$ cat src/rtl/multicycle_control_unit.sv
// -----------------------------------------------------------------------------
// multicycle_control_unit
//   Controller for a multi-cycle RV32I-subset datapath (lw, sw, R-type,
//   I-type ALU, beq, jal). A state register sequences fetch / decode /
//   execute / memory / writeback over one shared ALU and one unified memory.
//   Memory accesses in FETCH, MEMREAD and MEMWRITE stretch until mem_ready.
//   Any other opcode is reported on `illegal`.
//
// Ports
//   clk        in   rising-edge clock
//   rst        in   asynchronous reset, active-low
//   op         in   [6:0] opcode from the instruction register
//   func3      in   [2:0] funct3 from the instruction register
//   func7      in   [6:0] funct7 (only bit 5 is used)
//   zero       in   ALU zero flag (beq outcome)
//   mem_ready  in   memory completes the access this cycle
//   PCWrite    out  load PC
//   AdrSrc     out  memory address select (0 PC, 1 Result)
//   MemWrite   out  memory write strobe
//   IRWrite    out  load IR / OldPC
//   ResultSrc  out  [1:0] 00 ALUOut, 01 Data, 10 ALUResult
//   ALUSrcA    out  [1:0] 00 PC, 01 OldPC, 10 rs1
//   ALUSrcB    out  [1:0] 00 rs2, 01 Imm, 10 constant 4
//   ImmSrc     out  [1:0] 00 I, 01 S, 10 B, 11 J
//   RegWrite   out  register file write
//   ALUControl out  [ALUCTRL_W-1:0] 000 add, 001 sub, 010 and, 011 or, 101 slt
//   illegal    out  illegal opcode / funct3 flag
//   state_o    out  [3:0] current state code (debug)
// -----------------------------------------------------------------------------
`timescale 1ns/1ps

module multicycle_control_unit #(
    parameter int ALUCTRL_W    = 3,
    parameter int MEM_WAIT_EN  = 1,
    parameter int ILLEGAL_TRAP = 1
) (
    input  logic                 clk,
    input  logic                 rst,
    input  logic [6:0]           op,
    input  logic [2:0]           func3,
    input  logic [6:0]           func7,
    input  logic                 zero,
    input  logic                 mem_ready,
    output logic                 PCWrite,
    output logic                 AdrSrc,
    output logic                 MemWrite,
    output logic                 IRWrite,
    output logic [1:0]           ResultSrc,
    output logic [1:0]           ALUSrcA,
    output logic [1:0]           ALUSrcB,
    output logic [1:0]           ImmSrc,
    output logic                 RegWrite,
    output logic [ALUCTRL_W-1:0] ALUControl,
    output logic                 illegal,
    output logic [3:0]           state_o
);

    typedef enum logic [3:0] {
        S_FETCH    = 4'd0,
        S_DECODE   = 4'd1,
        S_MEMADR   = 4'd2,
        S_MEMREAD  = 4'd3,
        S_MEMWB    = 4'd4,
        S_MEMWRITE = 4'd5,
        S_EXECR    = 4'd6,
        S_EXECI    = 4'd7,
        S_ALUWB    = 4'd8,
        S_BEQ      = 4'd9,
        S_JAL      = 4'd10,
        S_ILLEGAL  = 4'd11
    } state_t;

    localparam logic [6:0] OP_LOAD   = 7'b0000011;
    localparam logic [6:0] OP_STORE  = 7'b0100011;
    localparam logic [6:0] OP_RTYPE  = 7'b0110011;
    localparam logic [6:0] OP_ITYPE  = 7'b0010011;
    localparam logic [6:0] OP_BRANCH = 7'b1100011;
    localparam logic [6:0] OP_JAL    = 7'b1101111;

    // ALU decode for the execute states: returns {bad_func3, alu_op}.
    // Unsupported funct3 values still add so the state flow is unaffected.
    function automatic logic [3:0] alu_decode(input logic [2:0] f3,
                                              input logic       is_r,
                                              input logic       f7b5);
        logic [3:0] r;
        r = 4'b0000;
        case (f3)
            3'b000:  r[2:0] = (is_r && f7b5) ? 3'b001 : 3'b000;
            3'b010:  r[2:0] = 3'b101;
            3'b110:  r[2:0] = 3'b011;
            3'b111:  r[2:0] = 3'b010;
            default: r      = 4'b1000;
        endcase
        return r;
    endfunction

    function automatic logic op_supported(input logic [6:0] o);
        logic ok;
        case (o)
            OP_LOAD, OP_STORE, OP_RTYPE, OP_ITYPE, OP_BRANCH, OP_JAL: ok = 1'b1;
            default:                                                 ok = 1'b0;
        endcase
        return ok;
    endfunction

    state_t     state_r;
    logic       mem_ok_s;
    logic       unused_s;

    logic       adr_src_s, mem_write_s, ir_write_s, reg_write_s;
    logic       pc_update_s, branch_s, illegal_s;
    logic [1:0] result_src_s, alu_src_a_s, alu_src_b_s, imm_src_s;
    logic [2:0] alu_op_s;

    // With waiting disabled every memory access completes in one cycle.
    assign mem_ok_s = (MEM_WAIT_EN != 0) ? mem_ready : 1'b1;
    assign unused_s = ^{func7[6], func7[4:0]};
    assign state_o  = state_r;

    // Instruction sequencing state register.
    always_ff @(posedge clk or negedge rst) begin
        if (!rst) begin
            state_r <= S_FETCH;
        end else begin
            case (state_r)
                S_FETCH:    state_r <= mem_ok_s ? S_DECODE : S_FETCH;
                S_DECODE: begin
                    case (op)
                        OP_LOAD, OP_STORE: state_r <= S_MEMADR;
                        OP_RTYPE:          state_r <= S_EXECR;
                        OP_ITYPE:          state_r <= S_EXECI;
                        OP_BRANCH:         state_r <= S_BEQ;
                        OP_JAL:            state_r <= S_JAL;
                        default:           state_r <= (ILLEGAL_TRAP != 0) ? S_ILLEGAL : S_FETCH;
                    endcase
                end
                S_MEMADR:   state_r <= (op == OP_STORE) ? S_MEMWRITE : S_MEMREAD;
                S_MEMREAD:  state_r <= mem_ok_s ? S_MEMWB : S_MEMREAD;
                S_MEMWB:    state_r <= S_FETCH;
                S_MEMWRITE: state_r <= mem_ok_s ? S_FETCH : S_MEMWRITE;
                S_EXECR:    state_r <= S_ALUWB;
                S_EXECI:    state_r <= S_ALUWB;
                S_ALUWB:    state_r <= S_FETCH;
                S_BEQ:      state_r <= S_FETCH;
                S_JAL:      state_r <= S_ALUWB;   // write rd = old PC + 4
                S_ILLEGAL:  state_r <= S_ILLEGAL;
                default:    state_r <= S_FETCH;
            endcase
        end
    end

    // Per-state control decode; fetch strobes and branch are qualified by inputs.
    always_comb begin
        adr_src_s    = 1'b0;
        mem_write_s  = 1'b0;
        ir_write_s   = 1'b0;
        reg_write_s  = 1'b0;
        pc_update_s  = 1'b0;
        branch_s     = 1'b0;
        illegal_s    = 1'b0;
        result_src_s = 2'b00;
        alu_src_a_s  = 2'b00;
        alu_src_b_s  = 2'b00;
        imm_src_s    = 2'b00;
        alu_op_s     = 3'b000;
        case (state_r)
            S_FETCH: begin
                alu_src_b_s  = 2'b10;
                result_src_s = 2'b10;
                ir_write_s   = mem_ok_s;
                pc_update_s  = mem_ok_s;
            end
            S_DECODE: begin
                alu_src_a_s = 2'b01;
                alu_src_b_s = 2'b01;
                imm_src_s   = 2'b10;
                illegal_s   = (ILLEGAL_TRAP == 0) && !op_supported(op);
            end
            S_MEMADR: begin
                alu_src_a_s = 2'b10;
                alu_src_b_s = 2'b01;
                imm_src_s   = (op == OP_STORE) ? 2'b01 : 2'b00;
            end
            S_MEMREAD:  adr_src_s = 1'b1;
            S_MEMWRITE: begin
                adr_src_s   = 1'b1;
                mem_write_s = 1'b1;
            end
            S_MEMWB: begin
                result_src_s = 2'b01;
                reg_write_s  = 1'b1;
            end
            S_EXECR: begin
                alu_src_a_s           = 2'b10;
                {illegal_s, alu_op_s} = alu_decode(func3, 1'b1, func7[5]);
            end
            S_EXECI: begin
                alu_src_a_s           = 2'b10;
                alu_src_b_s           = 2'b01;
                {illegal_s, alu_op_s} = alu_decode(func3, 1'b0, func7[5]);
            end
            S_ALUWB:    reg_write_s = 1'b1;
            S_BEQ: begin
                alu_src_a_s = 2'b10;
                alu_op_s    = 3'b001;
                branch_s    = 1'b1;
            end
            S_JAL: begin
                alu_src_a_s = 2'b01;
                alu_src_b_s = 2'b10;
                pc_update_s = 1'b1;
            end
            S_ILLEGAL:  illegal_s = 1'b1;
            default:    illegal_s = 1'b0;
        endcase
    end

    // Output stage: while reset is held every strobe and mux select is 0.
    always_comb begin
        ALUControl = '0;
        if (rst) begin
            PCWrite         = pc_update_s | (branch_s & zero);
            AdrSrc          = adr_src_s;
            MemWrite        = mem_write_s;
            IRWrite         = ir_write_s;
            ResultSrc       = result_src_s;
            ALUSrcA         = alu_src_a_s;
            ALUSrcB         = alu_src_b_s;
            ImmSrc          = imm_src_s;
            RegWrite        = reg_write_s;
            ALUControl[2:0] = alu_op_s;
            illegal         = illegal_s;
        end else begin
            PCWrite   = 1'b0;
            AdrSrc    = 1'b0;
            MemWrite  = 1'b0;
            IRWrite   = 1'b0;
            ResultSrc = 2'b00;
            ALUSrcA   = 2'b00;
            ALUSrcB   = 2'b00;
            ImmSrc    = 2'b00;
            RegWrite  = 1'b0;
            illegal   = 1'b0;
        end
    end

endmodule

$ cat config.mk
export PLATFORM = ihp-sg13g2
export DESIGN_NAME = multicycle_control_unit
export DESIGN_NICKNAME = d
export VERILOG_FILES = /design/src/rtl/multicycle_control_unit.sv
export SDC_FILE = /design/constraint.sdc
export NUM_CORES = 1
export LEC_CHECK = 0
export BUFFER_PORTS_ARGS = -buffer_cell sg13g2_buf_1
export CORE_AREA = 22 22 85 88
export CTS_BUF_LIST = sg13g2_buf_4
export DETAILED_ROUTE_END_ITERATION = 8
export DIE_AREA = 0 0 107 110
export PLACE_DENSITY = 0.64
export SLEW_MARGIN = 30
export SYNTH_ARGS = -nofsm -noshare
export SYNTH_HDL_FRONTEND = slang
export SYNTH_SLANG_ARGS = --single-unit
$ cat constraint.sdc
create_clock -name clk -period 1 [get_ports clk]
set_input_delay 0.1 -clock clk [delete_from_list [all_inputs] [get_ports clk]]
set_output_delay 0.1 -clock clk [all_outputs]
set_load 0.05 [all_outputs]
==> results.md <==
- Status: finished with violations
- Violated checks: negative setup slack
- CP required: 0.90 ns
- CTS Hold Bufs: 0
- Core area: 4040 um2
- Max-fanout violation count: 0
- Critical path fanouts, max: 7
- Multi-input logic area: 914 um2
- CP max stage delay: 0.22 ns
- Cells along the critical path: nand2b_2, nor4_2, o21ai_1, o21ai_1, buf_8
- Nets: 189
- Seq. cell area: 203 um2
- Warnings, synthesis: 1
- Switching share of power: 47.3%
- Max FFs per register: 4
- Pint: 1.28 mW
- Most frequent cell after synthesis: nor2_1
- Router iterations before antenna repair: 4
- Synth Register Bits: 4
- GR Overflow Total: 0
- Final Critical Period: 1.07 ns
- Critical path launch point type: flip-flop
- CP dominant cell by count: o21ai_1
- Clk slew on worst S/H paths: 0.03 ns
- Synth Flop Type: dfrbpq_1
- NetSw: 1.15 mW
- Worst-skew pair later-pin latency: 0.15 ns
- Synth top area share: 16.7%
- Clock power share: 6.1%
- Pwr Total: 2.43 mW
- Highest Clock Rate: 0.938 GHz
- Synth area leaders: dfrbpq_1 17%, nor2_1 9.3%, a21oi_1 7.7%
- Slowest cell on the critical path: dfrbpq_2
- Total routed wirelength: 4010 um
- Fin. max-slew vios: 0
- Final hold viol count: 0
- Number of setup violations in the final report: 15
- Post-route cell area: 2060 um2
- Final period utilization: 107%
- Max Clock Skew: 0.000180 ns
- Cts bufs inserted: 3
- WP depth: 5
- CP endpoint: ALUControl[0]
- Buf+Inv Stages, Crit Path: 1
- Peak supply drop: 6350 uV
- Yosys top cell by area: dfrbpq_1
- Max Cap Viol: 0
- CP delay by family, top: simple AND/OR/NAND/NOR gates
- Die Ht: 110 um
- Sequential fraction of the synthesis area: 16.7%
- Via count: 953
- Unrepaired setup endpoints after global routing: true
- DR iter-0 viols: 88
- Worst-Margin Slew: 0.234 ns
- Slew headroom: 90.7%
- CTS Buffer Depth: 2
- Hpwl dp: 3170 um
- Die W: 107 um
- Setup tns final: -0.409 ns
- Post-DRT Antenna Nets: 0
- Mapped cell area: 1170 um2
- Global-route wire length before repair: 5940 um
- Largest net degree at the start of global routing: 9
- PD cells: 1180 nW/um2
- Worst R2R Start: state_o[1]
- Static leakage: 140 nW
- Reg2Reg Setup Slack: 0 ns
- Clock Sinks: 4
- Placer Congestion: 0.494
- CTS Root Cell: buf_4
- PortBufs: 35
- Path depth of the worst reg2reg path: 6
- All-Layer GR Usage: 4.59%
- Vias in the first global route: 911
- IO Count: 42
- Cells after Synth: 99
- DP Cell Count: 149
- Reg power frac: 17.0%
- Worst setup path category: flip-flop to output pin
- Reg2reg end: state_o[0]
- Post-synth cell types: 30
- Taps Inserted: 0
- Vias per inst: 5.74
- Inserted Diodes: 0
- Commonest cells post-synth: 15 x nor2_1, 10 x a21oi_1, 8 x inv_1, 7 x nand2b_1
- Min-Delay Path Class: input port to flip-flop
- DP Area: 1810 um2
- Fraction of layout cells with a size suffix above 1: 39.2%
- Initial antenna violation count: 0
- Final worst slack: -0.0666 ns
- Fillers: 250
- Htree depth: 1
- Worst setup startpoint: state_o[3]
- Pre-CTS setup slack: 0.0552 ns
- Syn-to-layout area delta: 75.7%
- DRC Markers: 0
- Layout Cells excl Fill: 166
- Nets in the synthesized netlist: 120
- Crit end category: output pin
- DIE AREA: 11800 um2
- Wire per inst: 24.1 um
- WP data arrival: 0.97 ns
- Gate power share: 76.9%
- CTS tree: done
- Starting Density: 29.1%
- Rows: 17
- Post-synthesis area per instance: 11.9 um2
==> stage by stage <==
step	hold slack, ns	utilization [%]
after floorplan	0.197	-
after global placement	0.379	44.8
after detailed placement	0.380	44.8
after CTS	0.220	48.9
after global routing	0.246	51.1
final	0.222	51.1
==> final cells by class <==
cell class,count,area share [%]
clock buffer,3,2.11
inverter,8,2.11
timing repair buffer,71,41.6
multi-input combinational,80,44.3
sequential,4,9.85
==> per-layer routing <==
metal	vias to the layer above	GRT usage, %	routed length, um
Metal4	0	0	157
Metal5	-	0	0
Metal3	40	5.70	1380
Metal2	434	13.6	2470
Metal1	479	-	-
==> power groups by stage <==
stage	logic [mW]	clock network, mW	registers (mW)
floorplan	1.04	0	0.499
global placement	1.56	0	0.401
detailed placement	1.60	0	0.402
CTS	1.79	0.151	0.404
global route	1.99	0.161	0.428
finish	1.87	0.149	0.414
==> logic make-up (layout without fill, tap and decap cells) <==
family | count (synthesis) | count (layout) | synth area share [%]
simple gates | 56 | 56 | 48.2
compound gates | 22 | 22 | 18.4
buf+inv | 15 | 82 | 13.9
flops | 4 | 4 | 16.7
xor+xnor | 1 | 1 | 1.24
mux | 1 | 1 | 1.55
==> how the worst min path moves through the flow <==
stage | start | endpoint | slack, ns | cells after the start
after floorplan | rst | state_o[0] | 0.20 | 0
after CTS | op[3] | state_o[2] | 0.22 | 4
after global placement | op[2] | state_o[2] | 0.38 | 4
after detailed placement | op[3] | state_o[2] | 0.38 | 4
final | op[3] | state_o[2] | 0.22 | 4
after global routing | op[3] | state_o[2] | 0.25 | 4
==> timing repair <==
action                                  in CTS  in global routing
setup buffers                                8                  6
endpoints found under the setup margin      14                 18
resized for setup                           16                 10
pin swaps                                    6                  6
==> worst register-to-register path: stages (launching register included) <==
cell,delay (ns)
dfrbpq_2,0.21
nand2b_2,0.14
buf_2,0.10
or3_1,0.16
buf_1,0.08
a221oi_1,0.09
nand3b_1,0.10
==> cells in the final DEF (no fill, tap or decap), types with 6 or more instances in the layout <==
cell / count
buf_8: 19
nor2_1: 7
o21ai_1: 6
buf_1: 40
buf_2: 10
nor2_2: 9
a21oi_1: 8
inv_1: 8
Power figures use the tool's default switching activity.
